**config.mk**
```make
export PLATFORM = asap7
export DESIGN_NAME = udi_pow_seq_ctl
export DESIGN_NICKNAME = d
export VERILOG_FILES = /design/src/rtl/udi_pow_seq_ctl.sv
export SDC_FILE = /design/constraint.sdc
export NUM_CORES = 1
export LEC_CHECK = 0
export BUFFER_PORTS_ARGS = -buffer_cell BUFx2_ASAP7_75t_R
export CORE_MARGIN = 1
export CORE_UTILIZATION = 49
export CORNER = TC
export CTS_CLUSTER_SIZE = 12
export DETAILED_ROUTE_END_ITERATION = 12
export PLACE_DENSITY = 0.69
export SLEW_MARGIN = 20
export SYNTH_ARGS = -nofsm -noshare
export SYNTH_HDL_FRONTEND = slang
export SYNTH_SLANG_ARGS = --single-unit
```
**constraint.sdc**
```tcl
# times in ps, capacitances in fF
create_clock -name UDI_gclk -period 2020 [get_ports UDI_gclk]
set_input_delay 303 -clock UDI_gclk [delete_from_list [all_inputs] [get_ports UDI_gclk]]
set_output_delay 303 -clock UDI_gclk [all_outputs]
set_load 0.5 [all_outputs]
```
**src/rtl/udi_pow_seq_ctl.sv**
```systemverilog
// Square/threshold sequencer for the UDI unit: one shared 16x16 multiplier squares RS then RT,
// accumulates, and finishes with sum/shift/bypass/compare. Optional build macro: UDI_POW_SAT_EN (saturating SUM).
module udi_pow_seq_ctl #(
    parameter logic [31:0] THR_RST = 32'h0
) (
    input  logic        UDI_gclk,
    input  logic        UDI_greset,
    input  logic        UDI_gscanenable,
    input  logic        start_e,
    input  logic [2:0]  func_e,
    input  logic [15:0] rs_hi_e,
    input  logic [15:0] rt_hi_e,
    input  logic [31:0] thr_wdata_e,
    input  logic        run_m,
    input  logic        kill_m,
    output logic        stall_m,
    output logic [31:0] rd_m,
    output logic        rd_valid_m,
    output logic        busy,
    output logic [31:0] thr_q
);

    localparam logic [2:0] F_SUM    = 3'd0;
    localparam logic [2:0] F_SUMSHR = 3'd1;
    localparam logic [2:0] F_THRWR  = 3'd3;
    localparam logic [2:0] F_CMPSUM = 3'd4;
    localparam logic [2:0] F_CMPSHR = 3'd5;
    localparam logic [2:0] F_INVAL  = 3'd7;

    typedef enum logic [2:0] {
        S_IDLE   = 3'd0,
        S_MUL_RS = 3'd1,
        S_MUL_RT = 3'd2,
        S_FIN    = 3'd3,
        S_THR    = 3'd4
    } state_t;

    state_t      state_q, state_d;
    logic [2:0]  func_q, func_d;
    logic [15:0] rs_q, rs_d;
    logic [15:0] rt_q, rt_d;
    logic [31:0] thr_wd_q, thr_wd_d;
    logic [32:0] acc_q, acc_d;
    logic [31:0] thr_d;
    logic        stall_q, stall_d;
    logic        rd_valid_q, rd_valid_d;
    logic [31:0] rd_q, rd_d;
    logic        busy_q, busy_d;

    logic [15:0] mul_op;
    logic [31:0] product;
    logic        kill_first;
    logic        accept;
    logic        two_sq;
    logic        unused_scan;

    assign unused_scan = UDI_gscanenable;

    // The single multiplier is time-shared: RS in MUL_RS, RT in MUL_RT.
    assign mul_op  = (state_q == S_MUL_RT) ? rt_q : rs_q;
    assign product = 32'(mul_op) * 32'(mul_op);

    assign kill_first = kill_m & run_m;
    assign two_sq     = (func_q == F_SUM)    || (func_q == F_SUMSHR) ||
                        (func_q == F_CMPSUM) || (func_q == F_CMPSHR);

    function automatic logic [31:0] calc_rd(input logic [2:0]  f,
                                            input logic [32:0] acc,
                                            input logic [31:0] thr);
        logic [31:0] v;
        v = acc[31:0];
        if (f == F_SUMSHR || f == F_CMPSHR) begin
            v = acc[32:1];
        end
`ifdef UDI_POW_SAT_EN
        else if ((f == F_SUM || f == F_CMPSUM) && acc[32]) begin
            v = 32'hFFFF_FFFF;
        end
`endif
        // funct[2] set marks the compare family (4,5,6); 7 is never latched.
        if (f[2]) begin
            calc_rd = {31'b0, v > thr};
        end else begin
            calc_rd = v;
        end
    endfunction

    always_comb begin
        state_d  = state_q;
        func_d   = func_q;
        rs_d     = rs_q;
        rt_d     = rt_q;
        thr_wd_d = thr_wd_q;
        acc_d    = acc_q;
        thr_d    = thr_q;
        accept   = 1'b0;

        case (state_q)
            S_IDLE, S_FIN: begin
                state_d = S_IDLE;
                accept  = start_e && (func_e != F_INVAL);
            end
            S_THR: begin
                state_d = S_IDLE;
                if (!kill_first) begin
                    thr_d  = thr_wd_q;
                    accept = start_e && (func_e != F_INVAL);
                end
            end
            S_MUL_RS: begin
                if (kill_first) begin
                    state_d = S_IDLE;
                end else begin
                    acc_d   = {1'b0, product};
                    state_d = two_sq ? S_MUL_RT : S_FIN;
                end
            end
            S_MUL_RT: begin
                acc_d   = acc_q + {1'b0, product};
                state_d = S_FIN;
            end
            default: begin
                state_d = S_IDLE;
            end
        endcase

        if (accept) begin
            func_d   = func_e;
            rs_d     = rs_hi_e;
            rt_d     = rt_hi_e;
            thr_wd_d = thr_wdata_e;
            state_d  = (func_e == F_THRWR) ? S_THR : S_MUL_RS;
        end

        // Outputs are registered decodes of the next state, so they carry no input-to-output path.
        stall_d    = (state_d == S_MUL_RS) || (state_d == S_MUL_RT);
        rd_valid_d = (state_d == S_FIN);
        busy_d     = (state_d != S_IDLE);
        rd_d       = (state_d == S_FIN) ? calc_rd(func_q, acc_d, thr_q) : 32'h0;
    end

    always_ff @(posedge UDI_gclk) begin
        if (UDI_greset) begin
            state_q    <= S_IDLE;
            func_q     <= 3'd0;
            rs_q       <= 16'h0;
            rt_q       <= 16'h0;
            thr_wd_q   <= 32'h0;
            acc_q      <= 33'h0;
            thr_q      <= THR_RST;
            stall_q    <= 1'b0;
            rd_valid_q <= 1'b0;
            rd_q       <= 32'h0;
            busy_q     <= 1'b0;
        end else begin
            state_q    <= state_d;
            func_q     <= func_d;
            rs_q       <= rs_d;
            rt_q       <= rt_d;
            thr_wd_q   <= thr_wd_d;
            acc_q      <= acc_d;
            thr_q      <= thr_d;
            stall_q    <= stall_d;
            rd_valid_q <= rd_valid_d;
            rd_q       <= rd_d;
            busy_q     <= busy_d;
        end
    end

    assign stall_m    = stall_q;
    assign rd_valid_m = rd_valid_q;
    assign rd_m       = rd_q;
    assign busy       = busy_q;

endmodule

```
# Yosys cells after proc, flatten, opt, wreduce, memory -nomap -nowiden

Index checks and enable logic that the tools add are counted.

Register bits after elaboration: 170
Bits in read-only memories: 0
Logic and storage cells: 55
Memories kept: 0
Bits of input ports: 73
Latch bits: 0
Output and inout bits: 67
RAM bits: 0

$mul: 1
Shifts and indexed selects: 0
Equal/unequal tests: 12
Add/subtract/negate cells: 1
$lt $le $gt $ge: 1
Reductions and logical operators: 13
Muxes and demuxes: 12
Div/mod/pow operators: 0
Bitwise logic cells: 3

Operators with widths:

| operator             | number |
|---|---|
| $pmux W33 S2         | 1 |
| $add A33 B32 Y33     | 1 |
| $mux W33             | 1 |
| $gt A32 B32 Y1       | 1 |
| $mul A16 B16 Y32     | 1 |
| $mux W32             | 1 |
| $mux W16             | 1 |
| $eq A3 B2 Y1 const B | 5 |
| $eq A3 B1 Y1 const B | 3 |
| $eq A3 B3 Y1 const B | 3 |
| $logic_not A3 Y1     | 2 |
| $mux W3              | 2 |
| $logic_or A1 B1 Y1   | 5 |
| $pmux W2 S2          | 1 |
| $reduce_or A2 Y1     | 2 |
| $mux W1              | 3 |
| $ne A3 B3 Y1 const B | 1 |
| $reduce_bool A3 Y1   | 1 |
| $reduce_or A3 Y1     | 1 |
| $mux W2              | 1 |
| $not A1 Y1           | 2 |
| $pmux W1 S2          | 1 |
| $reduce_and A2 Y1    | 1 |
| $and A1 B1 Y1        | 1 |
| $logic_and A1 B1 Y1  | 1 |

# Longest topological paths before layout

Gate-level depths: netlist (run 1).

Depth after elaboration: 11
Gate-level depth with buffers: 45
Gate-level depth less buffers: 36

# Least setup slack after synthesis (run 1)

Ideal clock, no wire load.

Path kind: register to register
Start point: register state_q[1]
End point: register rd_q[0], in the netlist rd_m[0]
Data required time: 1998.7 ps
Cell stages (with the launch flop): 42
Data arrival time: 1460.1 ps
Clock period less this slack: 1481.4 ps
Path slack: 538.6 ps
Path buffers: 7
Cell sequence: DFFHQNx1 > BUFx3 > INVx3 > BUFx3 > AND3x1 > BUFx2 > BUFx2 > BUFx2 > AND2x2 > AOI21x1 > BUFx2 > BUFx2 > NAND2x1 > FAx1 > FAx1 > INVx1 > AND2x2 > FAx1 > (+6 left out) > AO21x1 > AO221x1 > AND2x2 > XNOR2x2 > XNOR2x2 > OA211x2 > OR4x1 > OA211x2 > AND3x2 > OR5x1 > OA211x2 > AO32x1 > XNOR2x1 > OR4x1 > OR4x1 > AOI21x1 > AOI221x1 > OAI21x1

Word-level cells in the longest chain between the ends: 8

Ends and longest elaborated chain:

| what                                         | line     | text |
|---|---|---|
| start: declaration                           | 38       | `state_t state_q, state_d;` |
| start signal: assignment                     | 156      | `state_q <= state_d;` |
| $eq A3 B2 Y1                                 | 60, 98   |  |
| $mux W16                                     | 60       | `assign mul_op = (state_q == S_MUL_RT) ? rt_q : rs_q;` |
| $mul A16 B16 Y32                             | 61       | `assign product = 32'(mul_op) * 32'(mul_op);` |
| $add A33 B32 Y33 or $mux W33 (tied branches) | 119, 111 |  |
| $pmux W33 S2                                 | 98       | `case (state_q)` |
| $mux W32                                     | 72       | `if (f == F_SUMSHR \|\| f == F_CMPSHR) begin` |
| $gt A32 B32 Y1                               | 82       | `calc_rd = {31'b0, v > thr};` |
| $mux W1                                      | 81       | `if (f[2]) begin` |
| end signal: assignment                       | 165      | `rd_q <= rd_d;` |
| end: declaration                             | 47       | `logic [31:0] rd_q, rd_d;` |

Parallel ways exist; a longest one is shown, timed or not.
A chain may end at the register's enable or synchronous reset.

# Worst setup path in the final report (run 1)

Start point: register state_q[2]
End point: register rd_q[0], in the netlist rd_m[0]

Same word-level chain as after synthesis.

==> reports/results.tsv, run 1 <==
stage	metric	value	unit
detailed_routing	vias_per_cell	7.959	
floorplan	die-area	695.9	µm²
floorplan	die_x	26.38	µm
detailed_routing	first_pass_iters	4	
global_route	overflow	0	
critical_path	critPathKind	register to register	
logic_synthesis	synth-seq-cells	170	
detailed_routing	wl	6027	µm
sta	finalSetupViolations	0	
critical_path	cp_slowest_cell	FAx1	
cts	root_buffer	BUFx8	
run	cap_violations	0	
detailed_routing	drc_errors	0	
sta	slew-limit-headroom	0.2856	
cts	clk_pin_slew	14	ps
detailed_routing	wl_per_cell	2.242	µm
logic_synthesis	yosysSeqAreaShare	0.1702	
hold_path	hold_start	func_q[2]$_SDFFE_PP0P_	
sta	slew_viol_final	0	
cts	cts_setup_buffers	0	
logic_synthesis	ys.flop_type	DFFHQNx1	
cts	clk_path_buf_depth	2	
critical_path	worstPathMaxFanout	55	
cts	insertion_delay	89	ps
floorplan	dieHeight	26.38	µm
critical_path	critPathMaxStageDelay	155	ps
detailed_routing	postRouteAntennaNets	0	
sta	hold_viol_final	0	
logic_synthesis	synthArstFlopShare	0	
logic_synthesis	yosys.area.top_type	DFFHQNx1	
sta	rsz0062_at_grt	false	
cts	cts_tree	done	
critical_path	r2r_start	state_q[2]$_SDFF_PP0_	
hold_path	hold_class	register to register	
global_route	grt_pass1_wl	9670	µm
sta	setup_tns	0	ps
logic_synthesis	synth_top_cell_area_share	0.1702	
logic_synthesis	synthTopCellsByArea	DFFHQNx1 (17%), XNOR2x2 (8.0%), FAx1 (7.8%), NAND2x1 (7.1%), OA211x2 (5.2%)	
cells_and_area	area.growth.synth_to_final	5.657	%
cts	hold_buffers	0	
placement	gp_congestion	0.5933	
sta	worst_slew_pin_slew	228.6	ps
cts	cts_buffers	17	
detailed_routing	vias	21390	
floorplan	placementRows	89	
detailed_routing	drtIter0Drc	454	
placement	io_buffer_count	138	
critical_path	cp-startpoint	state_q[2]$_SDFF_PP0_	
cells_and_area	nNetsFinal	2682	
logic_synthesis	yosys_warnings	1	
logic_synthesis	syn_area	291.2	µm²
logic_synthesis	ys_types	49	
critical_path	crit_arrival	1757	ps
critical_path	startpoint_type	register	
logic_synthesis	synthCells	2451	
cells_and_area	drive_gt1_frac	0.3825	
cts	cts_sinks	170	
sta	min_period_over_period	0.8375	
global_route	track_usage	0.1034	
sta	fmax	591.1	MHz
critical_path	critPathBufInv	6	
floorplan	io_pins	140	
outcome	outcome	finished clean	
cells_and_area	n_antenna_cell	0	
critical_path	critPathTopFamily	compound AO/OA/AOI/OAI gates	
global_route	grt_max_degree	106	
critical_path	crit_top_cell	FAx1	
cts	cts_max_level	4	
logic_synthesis	syn_avg_cell_area	0.1188	µm²
floorplan	start_util	0.4988	
logic_synthesis	syn-num-nets	2636	
cts	cts_resized	0	
floorplan	core	583.9	µm²
critical_path	end_kind	register	
placement	hpwlAfterDp	4739	µm
global_route	grt_pass1_vias	20080	
critical_path	worstPathRequired	2085	ps
sta	finalClockSkew	11.76	ps
critical_path	reg2reg_slack	328	ps
sta	fin_crit	1692	ps
==> cell usage after synthesis (10+ instances only) <==
| cell | number |
|---|---|
| AND2x2 | 162 |
| AND3x1 | 93 |
| AND4x1 | 49 |
| AO211x2 | 12 |
| AO21x1 | 98 |
| AO221x1 | 15 |
| AO22x1 | 12 |
| AO31x2 | 16 |
| AO32x1 | 17 |
| AOI211x1 | 14 |
| AOI21x1 | 70 |
| AOI221x1 | 10 |
| BUFx2 | 119 |
| DFFHQNx1 | 170 |
| FAx1 | 112 |
| INVx1 | 323 |
| MAJx2 | 79 |
| NAND2x1 | 238 |
| NAND3x1 | 21 |
| NOR2x1 | 115 |
| NOR3x1 | 15 |
| OA211x2 | 131 |
| OA21x2 | 65 |
| OAI21x1 | 44 |
| OR2x2 | 47 |
| OR3x1 | 63 |
| OR4x1 | 32 |
| OR5x1 | 15 |
| XNOR2x2 | 145 |
| XOR2x2 | 72 |
==> cell families (layout without fill, tap and decap cells) <==
group,after synthesis,in the layout,share of synthesized area
buffers and inverters,457,516,0.08370
flip-flops,170,170,0.1702
XOR/XNOR,220,220,0.1213
AND/OR/NAND/NOR,863,863,0.2755
adder cells (fa/ha/maj),191,191,0.1141
AO/OA/AOI/OAI,550,550,0.2351
==> through the flow <==
stage / cell area [µm²] / instances / setup slack (ps) / utilization / hold slack (ps)
2_1_floorplan: 291.2 / 2451 / 538.6 / - / 64.68
3_3_place_gp: 297.7 / 2650 / 324.9 / 0.5098 / 69.09
3_5_place_dp: 298.0 / 2652 / 324.7 / 0.5103 / 69.45
4_1_cts: 306.8 / 2684 / 312.0 / 0.5254 / 69.46
5_1_grt: 307.7 / 2688 / 245.2 / 0.5270 / 72.96
6_report: 307.7 / 2688 / 328.2 / 0.5270 / 68.62
==> worst paths after layout <==
path | to | cells past startpoint
worst max-delay path | rd_m[0]$_SDFF_PP0_ | 35
worst min-delay path | func_q[2]$_SDFFE_PP0P_ | 1
worst max register to register | rd_m[0]$_SDFF_PP0_ | 35
worst min register to register | func_q[2]$_SDFFE_PP0P_ | 1
==> final cells by class <==
class	count	area, µm²
fill	2961	276.2
tap	178	5.190
inverter	327	14.46
multi-input combinational	1824	217.3
clock inverter	10	2.304
timing repair buffer	157	12.42
clock buffer	22	6.474
sequential	170	49.57
==> flip-flops by register name, indices dropped and copies added (netlist names) <==
register	count
busy	1
rs_q	16
rd_m	32
state_q	3
thr_q	32
func_q	3
stall_m	1
acc_q	33
rt_q	16
thr_wd_q	32
rd_valid_m	1
==> cells in the final DEF, fill, tap and decap left out, types with 49 or more instances in the layout <==
cell	count
INVx1	322
NAND2x1	238
DFFHQNx1	170
AND2x2	162
XNOR2x2	145
BUFx2	138
OA211x2	131
NOR2x1	115
FAx1	112
AO21x1	98
AND3x1	93
MAJx2	79
XOR2x2	72
AOI21x1	70
OA21x2	65
OR3x1	63
AND4x1	49
==> layer usage <==
layer | vias to the layer above | track usage | routed length, µm
M5 | 0 | 0.01312 | 89
M7 | - | 0 | 0
M4 | 124 | 0.02043 | 499
M6 | 0 | 0 | 0
M2 | 11990 | 0.2366 | 2269
M3 | 1108 | 0.2271 | 3170
M1 | 8173 | - | -
Power of run 1 is left out: the tool's default activity adds up to more than one toggle a clock period on the data nets, which glitch-free logic cannot reach.
==> run 2: changes to the inputs <==
--- a/config.mk
+++ b/config.mk
@@ -5,6 +5,7 @@
 export SDC_FILE = /design/constraint.sdc
 export NUM_CORES = 1
 export LEC_CHECK = 0
+export ABC_AREA = 1
 export BUFFER_PORTS_ARGS = -buffer_cell BUFx2_ASAP7_75t_R
 export CORE_MARGIN = 1
 export CORE_UTILIZATION = 49
==> constraint.sdc (replaced) <==
# times in ps, capacitances in fF
create_clock -name UDI_gclk -period 1670 [get_ports UDI_gclk]
set_input_delay 250.5 -clock UDI_gclk [delete_from_list [all_inputs] [get_ports UDI_gclk]]
set_output_delay 250.5 -clock UDI_gclk [all_outputs]
set_load 0.5 [all_outputs]
==> reports/results.tsv, run 2 <==
stage	metric	value	unit	change
placement	hpwlAfterDp	4293	µm	was 4739 µm
critical_path	critPathKind	register to register		unchanged
logic_synthesis	synth_common_cells	INVx1 (446), NOR2x1 (243), NAND2x1 (183)		was INVx1 (323), NAND2x1 (238), DFFHQNx1 (170)
floorplan	placementRows	85		was 89
logic_synthesis	ys.flop_type	DFFHQNx1		unchanged
global_route	busiest_layer	M2		unchanged
logic_synthesis	ys_types	41		was 49
sta	worst_slew_pin_slew	234.2	ps	was 228.6 ps
power_and_ir_drop	p_per_area	3056	nW/µm²	
floorplan	start_util	0.4977		was 0.4988
logic_synthesis	syn_avg_cell_area	0.1128	µm²	was 0.1188 µm²
sta	slew_viol_final	0		unchanged
hold_path	hold_start	thr_q[1]$_SDFFE_PP0P_		was func_q[2]$_SDFFE_PP0P_
cts	hold_buffers	0		unchanged
logic_synthesis	synth-seq-cells	170		unchanged
logic_synthesis	yosys.area.top_type	DFFHQNx1		unchanged
global_route	use_m2	0.2269		was 0.2366
floorplan	die-area	636.9	µm²	was 695.9 µm²
detailed_routing	wl_m3	2778	µm	was 3170 µm
outcome	outcome	finished clean		unchanged
cells_and_area	fillers	2774		was 2961
logic_synthesis	syn-num-nets	2530		was 2636
cts	cts_sinks	170		unchanged
logic_synthesis	syn_area	264.6	µm²	was 291.2 µm²
logic_synthesis	yosys_warnings	1		unchanged
cells_and_area	fin_cells	2614		was 2688
sta	finalClockSkew	14.38	ps	was 11.76 ps
sta	fin_crit	1488	ps	was 1692 ps
global_route	use_m4	0.02528		was 0.02043
cells_and_area	final_common_cell	INVx1		unchanged
critical_path	crit_arrival	1555	ps	was 1757 ps
hold_path	worstHoldEndpoint	thr_q[1]$_SDFFE_PP0P_		was func_q[2]$_SDFFE_PP0P_
detailed_routing	wl	5304	µm	was 6027 µm
critical_path	rr_worst_depth	46		was 35
cells_and_area	top_register	acc_q		unchanged
cells_and_area	final_cell_mix	INVx1 (444), NOR2x1 (243), NAND2x1 (183), AND2x2 (179), DFFHQNx1 (170)		was INVx1 (322), NAND2x1 (238), DFFHQNx1 (170), AND2x2 (162), XNOR2x2 (145)
sta	postLayoutSetupSlackWorst	181.7	ps	was 328.2 ps
cells_and_area	area.growth.synth_to_final	6.982	%	was 5.657%
cts	insertion_delay	89	ps	about the same
logic_synthesis	synthCells	2345		was 2451
detailed_routing	m4_length	453	µm	was 499 µm
hold_path	hold_depth	1		unchanged
critical_path	critPathMaxStageDelay	84	ps	was 155 ps
cts	root_buffer	BUFx8		unchanged
floorplan	core	531.7	µm²	was 583.9 µm²
global_route	use_m3	0.2243		was 0.2271
global_route	grt_pass1_wl	8677	µm	was 9670 µm
detailed_routing	drc_errors	0		unchanged
sta	fmax	671.9	MHz	was 591.1 MHz
critical_path	worstPathMaxFanout	20		was 55
placement	io_buffer_count	138		unchanged
floorplan	dieHeight	25.24	µm	was 26.38 µm
global_route	grt_pass1_vias	18320		was 20080
detailed_routing	vias	18680		was 21390
cells_and_area	drive_gt1_frac	0.2868		was 0.3825
cts	cts_tree	done		unchanged
cells_and_area	n_antenna_cell	0		unchanged
critical_path	worstPathRequired	1736	ps	was 2085 ps
detailed_routing	drtIter0Drc	315		was 454
cells_and_area	multiInputGateArea	188.5	µm²	was 217.3 µm²
critical_path	crit_top_cell	INVx1		was FAx1
cells_and_area	area.sequential	49.57	µm²	unchanged
cts	clk_path_buf_depth	2		unchanged
placement	place_ws	190.0	ps	was 324.7 ps
sta	setup_tns	0	ps	unchanged
critical_path	r2r_start	state_q[0]$_SDFF_PP0_		was state_q[2]$_SDFF_PP0_
cells_and_area	fin_util	0.5324		was 0.5270
cells_and_area	nNetsFinal	2616		was 2682
critical_path	cp_slowest_cell	FAx1		unchanged
power_and_ir_drop	ir_drop	1.086	mV	
detailed_routing	postRouteAntennaNets	0		unchanged
global_route	grt_max_degree	65		was 106
detailed_routing	wl_per_cell	2.029	µm	was 2.242 µm
cts	cts_setup_buffers	0		unchanged
logic_synthesis	synth_top_cell_area_share	0.1874		was 0.1702
detailed_routing	wl_m2	1973	µm	was 2269 µm
cells_and_area	largest_reg_flops	33		unchanged
cts	cts_resized	0		unchanged
detailed_routing	first_pass_iters	4		unchanged
critical_path	startpoint_type	register		unchanged
sta	min_period_over_period	0.8912		was 0.8375
placement	dp.cells	2582		was 2652
global_route	track_usage	0.1025		was 0.1034
critical_path	worstReg2RegEnd	rd_m[0]$_SDFF_PP0_		unchanged
global_route	overflow	0		unchanged
sta	hold_viol_final	0		unchanged
sta	finalSetupViolations	0		unchanged
power_and_ir_drop	p_leak	259.0	nW	
placement	gp_congestion	0.5825		was 0.5933
hold_path	hold_class	register to register		unchanged
run	cap_violations	0		unchanged
detailed_routing	vias_per_cell	7.148		was 7.959
sta	rsz0062_at_grt	false		unchanged
critical_path	reg2reg_slack	182	ps	was 328 ps
logic_synthesis	synth.most_common_cell	INVx1		unchanged
sta	slew-limit-headroom	0.2681		was 0.2856
logic_synthesis	synthTopCellsByArea	DFFHQNx1 (19%), XOR2x2 (10%), FAx1 (8.6%), NOR2x1 (8.0%), INVx1 (7.4%)		was DFFHQNx1 (17%), XNOR2x2 (8.0%), FAx1 (7.8%), NAND2x1 (7.1%), OA211x2 (5.2%)
cts	clk_pin_slew	16	ps	was 14 ps
critical_path	end_kind	register		unchanged
floorplan	io_pins	140		unchanged
logic_synthesis	synthArstFlopShare	0		unchanged
cts	cts_buffers	17		unchanged
logic_synthesis	yosysSeqAreaShare	0.1874		was 0.1702
floorplan	die_x	25.24	µm	was 26.38 µm
cts	cts_max_level	4		unchanged
-- run 2: cell type report --
type	count	share of cell area
Timing Repair Buffer	157	0.04162
Multi-Input combinational cell	1634	0.6660
Clock buffer	19	0.02102
Sequential cell	170	0.1751
Inverter	451	0.07010
Tap cell	170	0.01751
Clock inverter	13	0.008602
-- run 2: cells by family after synthesis --
family | count (synthesis) | synth area share
and+or+nand+nor | 741 | 0.2619
AOI/OAI and AO/OA | 584 | 0.2461
adders and majority gates | 124 | 0.09236
buffers and inverters | 541 | 0.1001
DFF | 170 | 0.1874
xor gates and xnor gates | 185 | 0.1122
-- run 2: per-layer routing --
metal  share of wire  vias up
M1                 -     7346
M2              0.37    10390
M3              0.52      831
M4             0.085      121
M5             0.019        0
M6                 0        0
M7                 0        -
-- run 2: report_power, final --
group | internal [mW] | total [mW] | leakage, nW | switching (mW)
Combinational | 0.231 | 0.574 | 210 | 0.343
Clock | 0.0826 | 0.145 | 11.7 | 0.0622
Sequential | 0.138 | 0.146 | 37.8 | 0.00789
-- run 2: worst max path at each step --
stage | to | startpoint | depth (start not counted)
finish | rd_m[0]$_SDFF_PP0_ | state_q[0]$_SDFF_PP0_ | 46
detailed placement | rd_m[0]$_SDFF_PP0_ | state_q[0]$_SDFF_PP0_ | 46
global placement | rd_m[0]$_SDFF_PP0_ | state_q[0]$_SDFF_PP0_ | 46
global route | rd_m[0]$_SDFF_PP0_ | state_q[0]$_SDFF_PP0_ | 46
floorplan | rd_m[0]$_SDFF_PP0_ | state_q[0]$_SDFF_PP0_ | 49
CTS | rd_m[0]$_SDFF_PP0_ | state_q[0]$_SDFF_PP0_ | 46
-- run 2: worst max-delay path, delay by kind of cell, from the launching register on --
family,cells,cell delay [ps]
compound gates,10,283
xor+xnor,6,216
fa+ha+maj,3,187
buf+inv,9,242
flops,1,73
simple gates,18,451
-- run 2: through the flow --
step           hold slack, ps  total power [mW]  instance area, µm²
3_5_place_dp            52.98            0.7230               274.7
6_report                52.19            0.8649               283.1
3_3_place_gp            52.51            0.7180               274.7
2_1_floorplan           51.38            0.6732               264.6
4_1_cts                 52.94            0.8674               283.1
5_1_grt                 54.92            0.8993               283.1
No activity file was read; power rests on OpenSTA's default activity.
==> run 3: changes to the inputs <==
--- a/config.mk
+++ b/config.mk
@@ -7,12 +7,14 @@
 export LEC_CHECK = 0
 export ABC_AREA = 1
 export BUFFER_PORTS_ARGS = -buffer_cell BUFx2_ASAP7_75t_R
+export CELL_PAD_IN_SITES_DETAIL_PLACEMENT = 1
+export CELL_PAD_IN_SITES_GLOBAL_PLACEMENT = 2
 export CORE_MARGIN = 1
-export CORE_UTILIZATION = 49
+export CORE_UTILIZATION = 40
 export CORNER = TC
 export CTS_CLUSTER_SIZE = 12
 export DETAILED_ROUTE_END_ITERATION = 12
-export PLACE_DENSITY = 0.69
+export PLACE_DENSITY_LB_ADDON = 0.1
 export SLEW_MARGIN = 20
 export SYNTH_ARGS = -nofsm -noshare
 export SYNTH_HDL_FRONTEND = slang
==> reports/results.tsv, run 3 (synthesis results as in run 2) <==
stage	metric	value	unit	change
critical_path	crit_arrival	1538	ps	was 1555 ps
cts	cts_resized	0		unchanged
detailed_routing	vias_per_cell	6.972		was 7.148
floorplan	dieHeight	27.72	µm	was 25.24 µm
cells_and_area	drive_gt1_frac	0.2880		was 0.2868
global_route	overflow	0		unchanged
cells_and_area	fillers	4464		was 2774
cts	clk_pin_slew	16	ps	about the same
critical_path	crit_top_cell	INVx1		unchanged
run	cap_violations	0		unchanged
global_route	grt_pass1_wl	9524	µm	was 8677 µm
critical_path	end_kind	register		unchanged
critical_path	rr_worst_depth	46		unchanged
critical_path	cp-startpoint	state_q[0]$_SDFF_PP0_		unchanged
power_and_ir_drop	ir_drop	1.530	mV	was 1.086 mV
cts	cts_tree	done		unchanged
power_and_ir_drop	power	871.2	µW	was 864.9 µW
critical_path	worstPathRequired	1737	ps	was 1736 ps
floorplan	die-area	768.3	µm²	was 636.9 µm²
critical_path	cp_slowest_cell	FAx1		unchanged
detailed_routing	drc_errors	0		unchanged
sta	min_period_over_period	0.8808		was 0.8912
sta	setup_tns	0	ps	unchanged
global_route	busiest_layer	M2		unchanged
global_route	use_m2	0.2173		was 0.2269
outcome	outcome	finished clean		unchanged
sta	fmax	679.8	MHz	was 671.9 MHz
global_route	track_usage	0.09609		was 0.1025
cells_and_area	largest_reg_flops	33		unchanged
critical_path	r2r_start	state_q[0]$_SDFF_PP0_		unchanged
critical_path	critPathBufInv	9		unchanged
cells_and_area	final_common_cell	INVx1		unchanged
placement	gp_congestion	0.5737		was 0.5825
critical_path	reg2reg_slack	199	ps	was 182 ps
cells_and_area	nNetsFinal	2620		was 2616
critical_path	cp-endpoint	rd_m[0]$_SDFF_PP0_		unchanged
sta	hold_viol_final	0		unchanged
cts	insertion_delay	92	ps	was 89 ps
critical_path	critPathTopFamily	simple AND/OR/NAND/NOR gates		unchanged
floorplan	core	651.0	µm²	was 531.7 µm²
detailed_routing	postRouteAntennaNets	0		unchanged
global_route	grt_max_degree	122		was 65
cells_and_area	final_cell_mix	INVx1 (444), NOR2x1 (243), NAND2x1 (183), AND2x2 (179), DFFHQNx1 (170)		unchanged
sta	finalClockSkew	20.48	ps	was 14.38 ps
critical_path	critPathKind	register to register		unchanged
detailed_routing	wl_per_cell	2.231	µm	was 2.029 µm
critical_path	cp.depth	46		unchanged
cells_and_area	n_antenna_cell	0		unchanged
cts	clk_path_buf_depth	2		unchanged
floorplan	placementRows	94		was 85
detailed_routing	wl	5987	µm	was 5304 µm
cells_and_area	fin_cells	2684		was 2614
sta	slew-limit-headroom	0.2164		was 0.2681
cts	cts_max_level	4		unchanged
detailed_routing	first_pass_iters	4		unchanged
sta	rsz0062_at_grt	false		unchanged
global_route	grt_pass1_vias	18910		was 18320
sta	slew_viol_final	0		unchanged
floorplan	die_x	27.72	µm	was 25.24 µm
sta	worst_slew_pin_slew	250.8	ps	was 234.2 ps
global_route	use_m3	0.2123		was 0.2243
power_and_ir_drop	p_leak	260.2	nW	was 259.0 nW
cts	cts_buffers	17		unchanged
cells_and_area	area.growth.synth_to_final	8.051	%	was 6.982%
cts	cts_sinks	170		unchanged
cts	root_buffer	BUFx8		unchanged
sta	fin_crit	1471	ps	was 1488 ps
sta	finalSetupViolations	0		unchanged
placement	io_buffer_count	138		unchanged
floorplan	io_pins	140		unchanged
hold_path	hold_class	register to register		unchanged
critical_path	startpoint_type	register		unchanged
floorplan	start_util	0.4064		was 0.4977
cts	cts_setup_buffers	0		unchanged
placement	hpwlAfterDp	4921	µm	was 4293 µm
global_route	use_m4	0.01498		was 0.02528
placement	dp.cells	2651		was 2582
cells_and_area	top_register	acc_q		unchanged
critical_path	critPathMaxStageDelay	84	ps	about the same
critical_path	worstPathMaxFanout	26		was 20
detailed_routing	drtIter0Drc	294		was 315
detailed_routing	vias	18710		was 18680
cts	hold_buffers	0		unchanged
power_and_ir_drop	p_per_area	3047	nW/µm²	was 3056 nW/µm²
critical_path	worstReg2RegEnd	rd_m[0]$_SDFF_PP0_		unchanged
-- run 3: cell types whose count changed in the layout (fill, tap and decap cells not counted), sizes merged --
| cell | before | now |
|---|---|---|
| BUF | 176 | 181 |
| INV | 460 | 458 |
| CKINVDC | 4 | 5 |
-- run 3: layer usage --
metal / part of all wire / vias up / wire length [µm]
M1: - / 7356 / -
M2: 0.41 / 10670 / 2442
M3: 0.53 / 571 / 3153
M4: 0.044 / 119 / 266
M5: 0.021 / 0 / 125
M6: 0 / 0 / 0
M7: 0 / - / 0
-- run 3: cell type report --
| class | count | area (µm²) | area share |
|---|---|---|---|
| Multi-Input combinational cell | 1634 | 188.5 | 0.6594 |
| Inverter | 451 | 19.84 | 0.06941 |
| Clock buffer | 20 | 6.065 | 0.02122 |
| Clock inverter | 12 | 2.581 | 0.009027 |
| Timing Repair Buffer | 161 | 12.42 | 0.04345 |
| Sequential cell | 170 | 49.57 | 0.1734 |
| Tap cell | 236 | 6.882 | 0.02407 |
-- run 3: through the flow --
stage               setup slack [ps]  instance area, µm²    util  hold slack [ps]
floorplan                      325.2               264.6       -            51.38
global placement               211.0               276.9  0.4254            52.58
detailed placement             193.1               276.9  0.4254            53.01
CTS                            195.9               285.6  0.4387            52.98
global route                   120.3               285.9  0.4391            54.11
finish                         199.1               285.9  0.4391            52.60
-- run 3: worst min path at each step --
stage	from	end	slack [ps]	depth (start not counted)
2_1_floorplan	thr_q[17]$_SDFFE_PP0P_	thr_q[17]$_SDFFE_PP0P_	51	1
6_report	thr_q[17]$_SDFFE_PP0P_	thr_q[17]$_SDFFE_PP0P_	53	1
4_1_cts	thr_q[24]$_SDFFE_PP0P_	thr_q[24]$_SDFFE_PP0P_	53	1
3_3_place_gp	thr_q[24]$_SDFFE_PP0P_	thr_q[24]$_SDFFE_PP0P_	53	1
5_1_grt	thr_q[24]$_SDFFE_PP0P_	thr_q[24]$_SDFFE_PP0P_	54	1
3_5_place_dp	thr_q[24]$_SDFFE_PP0P_	thr_q[24]$_SDFFE_PP0P_	53	1
-- run 3: power by group --
group          switching [mW]  internal (mW)
Sequential            0.00790          0.138
Clock                  0.0628         0.0837
Combinational           0.346          0.232
-- run 3: worst reg2reg max path, delay by kind of cell (launching register included) --
family	cells	stage delay (ps)
fa+ha+maj	3	190
simple gates	18	441
flops	1	72
xor+xnor	6	215
compound gates	10	289
buf+inv	9	243
